`src/rtl/stack_return_unit.sv`:
```
// Pops a saved return frame after RET/RTI and restores the PC (and flags for RTI).
// Optional macro RET_TIMEOUT_EN adds a bounded READ wait and a one-cycle ERR state.
module stack_return_unit #(
   parameter int TIMEOUT = 15,
   parameter int PC_BITS = 28
) (
   input  logic        clk,
   input  logic        i_reset,
   input  logic        i_isRet,
   input  logic        i_isRti,
   input  logic [31:0] i_sp,
   input  logic        i_memValid,
   input  logic [31:0] i_memData,
   output logic        o_memRead,
   output logic        o_en32,
   output logic [31:0] o_address,
   output logic        o_spPop,
   output logic        o_stall,
   output logic        o_pcLoad,
   output logic [31:0] o_pc,
   output logic        o_flagsLoad,
   output logic [3:0]  o_flags,
   output logic        o_flush,
   output logic        o_timeout
);

`ifdef RET_TIMEOUT_EN
   typedef enum logic [1:0] {S_IDLE, S_READ, S_DONE, S_ERR} state_t;
   localparam int CNT_W = $clog2(TIMEOUT + 1);
   logic [CNT_W-1:0] r_cnt;
`else
   typedef enum logic [1:0] {S_IDLE, S_READ, S_DONE} state_t;
`endif

   localparam logic [31:0] PC_MASK = (PC_BITS >= 32) ? 32'hFFFF_FFFF
                                                      : ((32'd1 << PC_BITS) - 32'd1);

   state_t      r_state, w_next;
   logic [31:0] r_addr;
   logic [31:0] r_frame;
   logic        r_isRti;
   logic        r_first;
   logic        w_req;

   assign w_req = i_isRet | i_isRti;

   always_ff @(posedge clk) begin
      if (i_reset) begin
         r_state <= S_IDLE;
         r_addr  <= 32'd0;
         r_frame <= 32'd0;
         r_isRti <= 1'b0;
         r_first <= 1'b0;
`ifdef RET_TIMEOUT_EN
         r_cnt   <= '0;
`endif
      end else begin
         r_state <= w_next;
         case (r_state)
            S_IDLE: begin
               if (w_req) begin
                  r_addr  <= i_sp + 32'd2;
                  r_isRti <= i_isRti;
                  r_first <= 1'b1;
`ifdef RET_TIMEOUT_EN
                  r_cnt   <= '0;
`endif
               end
            end
            S_READ: begin
               r_first <= 1'b0;
               if (i_memValid) begin
                  r_frame <= i_memData;
               end
`ifdef RET_TIMEOUT_EN
               else begin
                  r_cnt <= r_cnt + CNT_W'(1);
               end
`endif
            end
            default: ;
         endcase
      end
   end

   // Outputs decode from state and registers only; no input reaches an output.
   always_comb begin
      w_next      = r_state;
      o_memRead   = 1'b0;
      o_en32      = 1'b0;
      o_spPop     = 1'b0;
      o_stall     = 1'b0;
      o_pcLoad    = 1'b0;
      o_flagsLoad = 1'b0;
      o_flush     = 1'b0;
      o_timeout   = 1'b0;
      o_address   = r_addr;
      o_pc        = r_frame & PC_MASK;
      o_flags     = r_frame[31:28];
      case (r_state)
         S_IDLE: begin
            if (w_req) w_next = S_READ;
         end
         S_READ: begin
            o_memRead = 1'b1;
            o_en32    = 1'b1;
            o_stall   = 1'b1;
            o_spPop   = r_first;
            if (i_memValid) w_next = S_DONE;
`ifdef RET_TIMEOUT_EN
            else if (r_cnt == CNT_W'(TIMEOUT - 1)) w_next = S_ERR;
`endif
         end
         S_DONE: begin
            o_pcLoad    = 1'b1;
            o_flush     = 1'b1;
            o_flagsLoad = r_isRti;
            w_next      = S_IDLE;
         end
`ifdef RET_TIMEOUT_EN
         S_ERR: begin
            o_timeout = 1'b1;
            w_next    = S_IDLE;
         end
`endif
         default: w_next = S_IDLE;
      endcase
   end

endmodule
```
`config.mk`:
```
export PLATFORM = asap7
export DESIGN_NAME = stack_return_unit
export DESIGN_NICKNAME = d
export VERILOG_FILES = /design/src/rtl/stack_return_unit.sv
export SDC_FILE = /design/constraint.sdc
export NUM_CORES = 1
export LEC_CHECK = 0
export BUFFER_PORTS_ARGS = -buffer_cell BUFx2_ASAP7_75t_R
export CORE_MARGIN = 1.5
export CORE_UTILIZATION = 40
export CORNER = BC
export DETAILED_ROUTE_END_ITERATION = 12
export GPL_TIMING_DRIVEN = 0
export PLACE_DENSITY = 0.69
export SLEW_MARGIN = 20
export SYNTH_ARGS = -nofsm -noshare
export SYNTH_HDL_FRONTEND = slang
export SYNTH_SLANG_ARGS = --single-unit
```
`constraint.sdc`:
```
# times in ps, capacitances in fF
create_clock -name clk -period 240 [get_ports clk]
set_input_delay 48 -clock clk [delete_from_list [all_inputs] [get_ports clk]]
set_output_delay 48 -clock clk [all_outputs]
set_load 1 [all_outputs]
```
==> impl_metrics.py, run 1 <==
metrics = {
    "critical_path": {
        "cp-start-kind": "flip-flop",
        "r2r_cells": 7,
        "rrSetupSlack_ps": 64,
        "reg2reg_from": "r_state[1]",
        "crit_fanout": 6,
        "endpoint_kind": "primary output",
        "path_class": "reg2out",
        "crit_arrival_ps": 159,
        "timing.rr.end": "r_frame[11]",
        "required_ps": 192,
    },
    "power": {
        "p_clk_frac": 0.267,
        "p_sw_w": 0.000315,
        "intPower_w": 0.000753,
        "p_leak_nw": 39.2,
        "power_frac_seq": 0.471,
        "combPwrFrac": 0.262,
        "vdd_ir_drop_max_uv": 4530,
        "cellPowerDensity_nw_per_um2": 15900,
        "swShare": 0.295,
    },
    "sta": {
        "skew_ps": 2.52,
        "max_slew_margin": 0.856,
        "max_freq_mhz": 4820,
        "tightestPinTransition_ps": 46.2,
        "period_needed_ps": 207,
        "timing.final.ws_setup_ps": 32.6,
        "setup_viol": 0,
        "rsz0062_at_grt": "false",
        "whs_ps": 19.3,
        "setup-tns-final_ps": 0,
        "finalMaxSlewViolations": 0,
        "hold_violations": 0,
        "fin_crit_sh": 0.864,
    },
    "routing": {
        "initialDrtViolationCount": 109,
        "firstDrtPassIters": 2,
        "totalWireLength_um": 1320,
        "vias_per_cell": 6.50,
        "drc": 0,
        "antenna_left": 0,
        "vias": 4334,
        "routedWlPerCell_um": 1.98,
    },
    "floorplanning": {
        "design.core.area_sq_um": 130,
        "fp.dieH_um": 14.5,
        "die-area_sq_um": 211,
        "die_x_um": 14.5,
        "io_pins": 145,
        "start_util": 0.407,
        "num_rows": 42,
    },
    "logic_synthesis": {
        "synthCells": 426,
        "synth_area_leaders": "DFFHQNx1 (37%), OA211x2 (9.2%), NAND2x1 (7.1%)",
        "yosysTopAreaCell": "DFFHQNx1",
        "synth_area_sq_um": 53.1,
        "synth.distinct_cells": 31,
        "synth_warnings": 1,
        "ys_seq_elements": 68,
        "synth_top_area_frac": 0.373,
        "yosysSeqAreaShare": 0.373,
        "syn_area_per_cell_sq_um": 0.125,
    },
    "min_path": {
        "hold_class": "in2reg",
        "hp-start": "i_sp[30]",
        "min_to": "o_address[30]",
        "whs_path_depth": 3,
    },
    "layout": {
        "final_layout_size_suffix_gt1_frac": 0.463,
        "final_cell_mix": "BUFx2 (163), INVx1 (80), DFFHQNx1 (68), NAND2x1 (43), OA211x2 (42)",
        "final_common_cell": "BUFx2",
        "final_nets": 647,
        "fin_util": 0.516,
        "synthToLayoutAreaGrowth_pct": 26.6,
        "fillers": 717,
        "diodes": 0,
    },
    "grt": {
        "grt_pass1_wl_um": 2040,
        "globalRoute.totalOverflow": 0,
        "grt_usage": 0.0752,
        "grt_max_degree": 12,
        "grt_pass1_vias": 4103,
    },
    "clock_network": {
        "numCtsBuffers": 9,
        "clock-sinks": 68,
        "ctsHoldBuffers": 0,
        "cts_setup_buffers": 0,
        "insertion_delay_ps": 46,
        "cts_max_level": 3,
        "postCtsResizedCells": 0,
        "clockRootBuffer": "BUFx4",
        "cts.path.max_buffers": 2,
        "tritoncts": "built",
        "clkSlewWorstSetupHoldPaths_ps": 17,
    },
    "place": {
        "hpwl_um": 1070,
        "dp_slack_ps": 34.0,
        "portBuffers": 137,
        "place_congestion": 0.550,
    },
    "run_status": {
        "status": "finished, final reports clean",
    },
    "flow_run": {
        "max_cap_violations": 0,
    },
}
[through the flow]
stage,cells,area [sq um],power [W]
after floorplan,430,53.3,0.000697
after global placement,651,65.8,0.000798
after detailed placement,651,65.8,0.000800
after CTS,667,67.3,0.00108
after global routing,667,67.3,0.00111
final,667,67.3,0.00107
[how the worst max path moves through the flow]
stage          startpoint            end  slack (ps)
6_report       r_state[0]        o_stall          33
5_1_grt        r_state[0]        o_stall          25
4_1_cts        r_state[0]        o_stall          31
3_5_place_dp      i_sp[1]  o_address[24]          34
3_3_place_gp      i_sp[1]  o_address[24]          35
2_1_floorplan    i_sp[16]  o_address[21]          56
[state kept, by name (all words and copies together) (netlist names)]
| name | flops |
|---|---|
| o_address | 32 |
| r_first | 1 |
| r_state | 2 |
| r_frame | 32 |
| r_isRti | 1 |
[Yosys cell counts]
library cell	number
AND2x2	9
AND3x1	17
AND3x4	1
AND4x1	27
AND4x2	2
AND5x1	14
AO211x2	1
AO21x1	18
AO221x1	1
AO32x1	1
AOI211x1	7
AOI21x1	18
BUFx2	24
BUFx3	6
BUFx4f	2
BUFx6f	2
DFFHQNx1	68
INVx1	80
NAND2x1	43
NAND3x1	2
NOR2x1	3
NOR3x1	3
OA211x2	42
OA21x2	4
OA31x2	3
OAI21x1	2
OR2x2	2
OR3x1	4
OR3x2	2
TIELOx1	1
XNOR2x2	17
[layout make-up]
class | count | area (sq um) | share of cell area
flip-flops and latches | 68 | 19.8 | 0.295
tie cells | 5 | 0.219 | 0.00325
plain buffers | 34 | 2.80 | 0.0416
clock inverters | 3 | 0.248 | 0.00368
well taps | 84 | 2.45 | 0.0364
inverters | 80 | 3.50 | 0.0520
clock buffers | 13 | 1.30 | 0.0193
multi-input cells | 243 | 27.0 | 0.401
repair buffers | 137 | 9.99 | 0.148
[logic make-up after synthesis]
| kind of cell | synth area share |
|---|---|
| XOR/XNOR | 0.0513 |
| other | 0.000823 |
| AND/OR/NAND/NOR | 0.238 |
| AO/OA/AOI/OAI | 0.218 |
| flip-flops | 0.373 |
| buffers and inverters | 0.119 |
[worst max-delay path, stage by stage (launching register included)]
cell and delay (ps):
DFFHQNx1 48, INVx1 18, AND2x2 20, BUFx2 13, BUFx2 13
[power by group through the flow]
stage | combinational [W] | sequential, W | clock (W)
3_3_place_gp | 0.000280 | 0.000518 | 0
6_report | 0.000280 | 0.000504 | 0.000285
4_1_cts | 0.000283 | 0.000504 | 0.000291
2_1_floorplan | 0.000181 | 0.000516 | 0
5_1_grt | 0.000296 | 0.000505 | 0.000305
3_5_place_dp | 0.000282 | 0.000518 | 0
[layer usage]
metal	wire length [um]	share of wire	up-vias	GRT usage
M1	-	-	1748	-
M2	530	0.40	2230	0.169
M3	559	0.42	283	0.132
M4	155	0.12	71	0.0368
M5	76	0.057	2	0.0330
M6	0	0	0	0
M7	0	0	-	0
No activity file was read; power rests on OpenSTA's default activity.
==> inputs of run 2 (changes only) <==
Settings changed: ABC_AREA set to 1, PLACE_DENSITY 0.69 to 0.7.
Clock period 240 ps to 170 ps, I/O delays scaled along.
==> impl_metrics.py, run 2 <==
metrics = {
    "run_status": {
        "status": "finished, violations left",
        "failed_checks": "negative setup slack",
    },
    "logic_synthesis": {
        "synth_area_leaders": "DFFHQNx1 (35%), NAND2x1 (14%), AOI21x1 (7.3%)",
        "ys_seq_elements": 68,
        "synth_top_area_frac": 0.346,
        "synth_flop_cell": "DFFHQNx1",
        "synth_warnings": 1,
        "synth.distinct_cells": 27,
        "ys_async_sr_fraction": 0,
        "synth_area_sq_um": 57.3,
        "yosysSeqAreaShare": 0.346,
        "synthCells": 483,
        "synth_commonest_cells": "NAND2x1 (93), INVx1 (91), DFFHQNx1 (68)",
        "syn_area_per_cell_sq_um": 0.119,
        "yosysTopAreaCell": "DFFHQNx1",
        "yosysMostFrequentCell": "NAND2x1",
    },
    "place": {
        "portBuffers": 139,
        "place_congestion": 0.560,
        "dp_slack_ps": -11.3,
        "hpwl_um": 1140,
    },
    "sta": {
        "max_freq_mhz": 5410,
        "tightestPinTransition_ps": 42.6,
        "setup-tns-final_ps": -411,
        "hold_violations": 0,
        "skew_ps": 2.67,
        "setup_viol": 54,
        "finalMaxSlewViolations": 0,
        "rsz0062_at_grt": "true",
        "fin_crit_sh": 1.09,
        "period_needed_ps": 185,
        "timing.final.ws_setup_ps": -14.8,
        "max_slew_margin": 0.867,
    },
    "clock_network": {
        "numCtsBuffers": 9,
        "cts_max_level": 3,
        "clockRootBuffer": "BUFx4",
        "clock-sinks": 68,
        "cts.path.max_buffers": 2,
        "insertion_delay_ps": 47,
        "tritoncts": "built",
        "clkSlewWorstSetupHoldPaths_ps": 18,
    },
    "power": {
        "power_frac_seq": 0.397,
        "p_leak_nw": 47.6,
        "p_sw_w": 0.000504,
        "swShare": 0.280,
        "vdd_ir_drop_max_uv": 9420,
        "combPwrFrac": 0.267,
        "cellPowerDensity_nw_per_um2": 23400,
        "intPower_w": 0.00129,
        "p_clk_frac": 0.336,
    },
    "flow_run": {
        "max_cap_violations": 0,
    },
    "routing": {
        "wl_m4_um": 146,
        "antenna_left": 0,
        "vias_per_cell": 6.03,
        "wl_m3_um": 643,
        "totalWireLength_um": 1460,
        "m2_length_um": 585,
        "initialDrtViolationCount": 85,
        "routedWlPerCell_um": 1.93,
        "vias": 4553,
        "drc": 0,
        "firstDrtPassIters": 3,
    },
    "layout": {
        "final_nets": 733,
        "synthToLayoutAreaGrowth_pct": 33.9,
        "diodes": 0,
        "final_cell_mix": "BUFx2 (146), NAND2x1 (91), INVx1 (90), DFFHQNx1 (66), NOR2x1 (37)",
        "final_layout_size_suffix_gt1_frac": 0.444,
        "final_common_cell": "BUFx2",
    },
    "floorplanning": {
        "num_rows": 43,
        "design.core.area_sq_um": 139,
        "die-area_sq_um": 224,
        "start_util": 0.414,
        "io_pins": 145,
        "die_x_um": 15.0,
        "fp.dieH_um": 15.0,
    },
    "critical_path": {
        "r2r_cells": 9,
        "timing.rr.end": "r_frame[7]",
        "crit_fanout": 10,
        "endpoint_kind": "flip-flop",
        "reg2reg_from": "r_state[1]",
        "cp-start-kind": "flip-flop",
        "cp-endpoint": "r_frame[7]",
        "crit_start": "r_state[1]",
        "path_class": "reg2reg",
        "rrSetupSlack_ps": -15,
        "crit_arrival_ps": 231,
        "required_ps": 216,
    },
    "grt": {
        "globalRoute.totalOverflow": 0,
        "grt_max_degree": 13,
        "grt_pass1_wl_um": 2210,
        "grt_usage": 0.0769,
        "grt_pass1_vias": 4372,
    },
    "min_path": {
        "hold_class": "in2reg",
    },
}
-- run 2: worst min path at each step --
stage | startpoint | end | slack [ps] | cells past startpoint
after floorplan | o_address[1] | o_address[1] | 35 | 1
after global placement | o_address[1] | o_address[1] | 36 | 1
after detailed placement | o_address[1] | o_address[1] | 37 | 1
after CTS | i_sp[29] | o_address[29] | 2 | 3
after global routing | i_memData[25] | r_frame[25] | 2 | 2
final | i_sp[29] | o_address[29] | 4 | 3
-- run 2: kinds of logic (layout without fill, tap and decap cells) --
kind of cell,count (synthesis),after routing,synth area share
compound gates,114,114,0.215
buf+inv,120,302,0.114
xor+xnor,14,14,0.0404
flops,68,68,0.346
other cells,1,5,0.000763
simple gates,166,166,0.284
-- run 2: worst max-delay path, cell delays in order (launching register included) --
cell and delay, ps:
DFFHQNx2 50, INVx3 11, NOR2x2 10, BUFx3 16, BUFx6f 12, NAND2x2 10, BUFx6f 19, BUFx12f 17
NAND2x1 7, OA211x2 26
-- run 2: power groups by stage --
stage | registers, W | logic, W | clock network (W)
5_1_grt | 0.000716 | 0.000506 | 0.000629
3_3_place_gp | 0.000734 | 0.000411 | 0
4_1_cts | 0.000713 | 0.000439 | 0.000609
6_report | 0.000713 | 0.000481 | 0.000604
2_1_floorplan | 0.000731 | 0.000269 | 0
3_5_place_dp | 0.000734 | 0.000414 | 0
-- run 2: routing by layer --
metal,vias to the layer above,global-route usage,share of wire
M1,1851,-,-
M2,2367,0.171,0.40
M3,262,0.142,0.44
M4,73,0.0294,0.10
M5,0,0.0350,0.056
M6,0,0,0
M7,-,0,0
-- run 2: area by class of cell --
type,count,area [sq um]
Clock inverter,2,0.190
Fill cell,758,61.8
Tap cell,86,2.51
Sequential cell,68,19.9
Multi-Input combinational cell,294,31.1
Buffer,27,3.43
Inverter,93,4.14
Timing Repair Buffer,166,13.1
Tie cell,5,0.219
Clock buffer,14,2.26
-- run 2: per-stage QoR --
step / std cells / power (W) / instance area (sq um) / util / hold WS [ps]
2_1_floorplan: 487 / 0.00100 / 57.5 / - / 35.1
3_3_place_gp: 712 / 0.00114 / 70.2 / 0.506 / 36.1
3_5_place_dp: 712 / 0.00115 / 70.2 / 0.506 / 37.2
4_1_cts: 736 / 0.00176 / 74.0 / 0.534 / 2.34
5_1_grt: 755 / 0.00185 / 76.8 / 0.554 / 1.93
6_report: 755 / 0.00180 / 76.8 / 0.554 / 4.03
-- run 2: repair_timing --
item	in CTS	in global routing
endpoints found under the setup margin	43	66
pin swaps	2	14
cloned	0	7
setup buffers	6	12
endpoints found under the hold margin	2	0
hold buffers	2	0
resized for setup	29	32
==> inputs of run 3 (changes only) <==
Settings changed: PLACE_DENSITY 0.7 to 0.68.
==> impl_metrics.py, run 3 (synthesis results as in run 2) <==
metrics = {
    "run_status": {
        "status": "finished, violations left",
        "failed_checks": "negative setup slack",
    },
    "power": {
        "vdd_ir_drop_max_uv": 8280,
        "intPower_w": 0.00122,
        "swShare": 0.288,
        "cellPowerDensity_nw_per_um2": 22800,
        "p_clk_frac": 0.318,
        "power_frac_seq": 0.417,
        "p_sw_w": 0.000493,
        "design_power_total_w": 0.00171,
        "p_leak_nw": 45.2,
        "combPwrFrac": 0.264,
    },
    "clock_network": {
        "tritoncts": "built",
        "insertion_delay_ps": 47,
        "cts.path.max_buffers": 2,
        "clockRootBuffer": "BUFx4",
        "clock-sinks": 68,
        "cts_max_level": 3,
        "numCtsBuffers": 9,
        "clkSlewWorstSetupHoldPaths_ps": 17,
    },
    "critical_path": {
        "crit_fanout": 4,
        "cp-start-kind": "flip-flop",
        "crit_cells": 4,
        "rrSetupSlack_ps": -0.6,
        "r2r_cells": 8,
        "required_ps": 136,
        "path_class": "reg2out",
        "crit_arrival_ps": 148,
        "cpLargestDelayFamily": "flip-flops",
        "critPathBufInv": 3,
        "path_cells": "BUFx6f > NOR2x2 > BUFx3 > BUFx3",
        "endpoint_kind": "primary output",
        "critPathSlowestCell": "DFFHQNx2",
        "cp_common_cell": "BUFx3",
        "critPathMaxStageDelay_ps": 49,
    },
    "grt": {
        "grt_usage": 0.0764,
        "grt_pass1_vias": 4309,
        "grt_max_degree": 13,
        "grt_pass1_wl_um": 2200,
        "globalRoute.totalOverflow": 0,
    },
    "sta": {
        "rsz0062_at_grt": "true",
        "hold_violations": 0,
        "setup_viol": 9,
        "timing.final.ws_setup_ps": -11.8,
        "max_slew_margin": 0.860,
        "period_needed_ps": 182,
        "setup-tns-final_ps": -58.0,
        "skew_ps": 2.63,
        "finalMaxSlewViolations": 0,
        "tightestPinTransition_ps": 44.8,
        "fin_crit_sh": 1.07,
        "max_freq_mhz": 5500,
    },
    "layout": {
        "final_layout_size_suffix_gt1_frac": 0.434,
        "fillers": 782,
        "final_cell_mix": "BUFx2 (146), INVx1 (91), NAND2x1 (91), DFFHQNx1 (66)",
        "ff_latch_area_sq_um": 19.9,
        "layout.cells.non_filler": 743,
        "final_cell_area_sq_um": 74.8,
        "multi_input_area_sq_um": 31.2,
        "final_common_cell": "BUFx2",
        "final_nets": 721,
        "synthToLayoutAreaGrowth_pct": 30.4,
        "diodes": 0,
    },
    "routing": {
        "wl_m3_um": 636,
        "firstDrtPassIters": 4,
        "wl_m4_um": 145,
        "routedWlPerCell_um": 1.92,
        "drc": 0,
        "vias": 4499,
        "totalWireLength_um": 1430,
        "vias_per_cell": 6.06,
        "antenna_left": 0,
        "initialDrtViolationCount": 58,
        "m2_length_um": 566,
    },
    "floorplanning": {
        "die_x_um": 15.0,
        "design.core.area_sq_um": 139,
        "num_rows": 43,
        "fp.dieH_um": 15.0,
        "die-area_sq_um": 224,
        "start_util": 0.414,
        "io_pins": 145,
    },
    "place": {
        "portBuffers": 139,
        "place_congestion": 0.553,
        "placed_area_sq_um": 70.2,
        "post-place-cells": 712,
        "hpwl_um": 1140,
    },
    "flow_run": {
        "max_cap_violations": 0,
    },
    "min_path": {
        "hold_class": "in2reg",
        "whs_path_depth": 3,
    },
}
-- run 3: layout make-up --
cell class                 instances  area share
buffer                            27      0.0415
clock buffer                      13      0.0253
clock inverter                     3     0.00370
inverter                          93      0.0556
multi-input combinational        294       0.417
sequential                        68       0.265
tap                               86      0.0335
tie                                5     0.00292
timing repair buffer             153       0.155
timing repair inverter             1    0.000585
-- run 3: power by group through the flow --
stage	clock network (W)	registers, W	logic, W
after floorplan	0	0.000731	0.000269
after global placement	0	0.000734	0.000412
after detailed placement	0	0.000734	0.000415
after CTS	0.000552	0.000713	0.000437
after global routing	0.000568	0.000715	0.000477
final	0.000544	0.000713	0.000452
-- run 3: path summary, 6_finish.rpt --
path                start            end
max reg2reg    r_state[1]     r_frame[7]
max            r_state[1]       o_pcLoad
min reg2reg  o_address[1]   o_address[1]
min              i_sp[31]  o_address[31]
-- run 3: metrics by stage --
stage,util,hold slack (ps),setup slack (ps)
after CTS,0.531,0.591,-12.6
after detailed placement,0.506,36.6,-11.1
after global routing,0.540,0.408,-18.8
after global placement,0.506,36.2,-10.5
after floorplan,-,35.1,2.62
final,0.540,2.08,-11.8
-- run 3: routing by layer --
metal  up-vias  share of wire  GRT usage
M4          67           0.10     0.0339
M7           -              0          0
M6           0              0          0
M3         280           0.45      0.144
M2        2326           0.40      0.168
M1        1826              -          -
M5           0          0.054     0.0281
-- run 3: worst register-to-register path: cells and delay by family (launching register included) --
family / cells / stage delay [ps]
and+or+nand+nor: 3 / 31
AOI/OAI and AO/OA: 1 / 25
DFF: 1 / 49
buffers and inverters: 4 / 65
-- run 3: repair_timing --
| item | 4_1_cts | 5_1_grt |
|---|---|---|
| endpoints found under the hold margin | 1 | 0 |
| setup endpoints to repair | 43 | 64 |
| hold buffers | 1 | 0 |
| gates cloned | 0 | 3 |
| resized for setup | 29 | 17 |
| pin swaps | 2 | 3 |
| setup buffers | 6 | 5 |
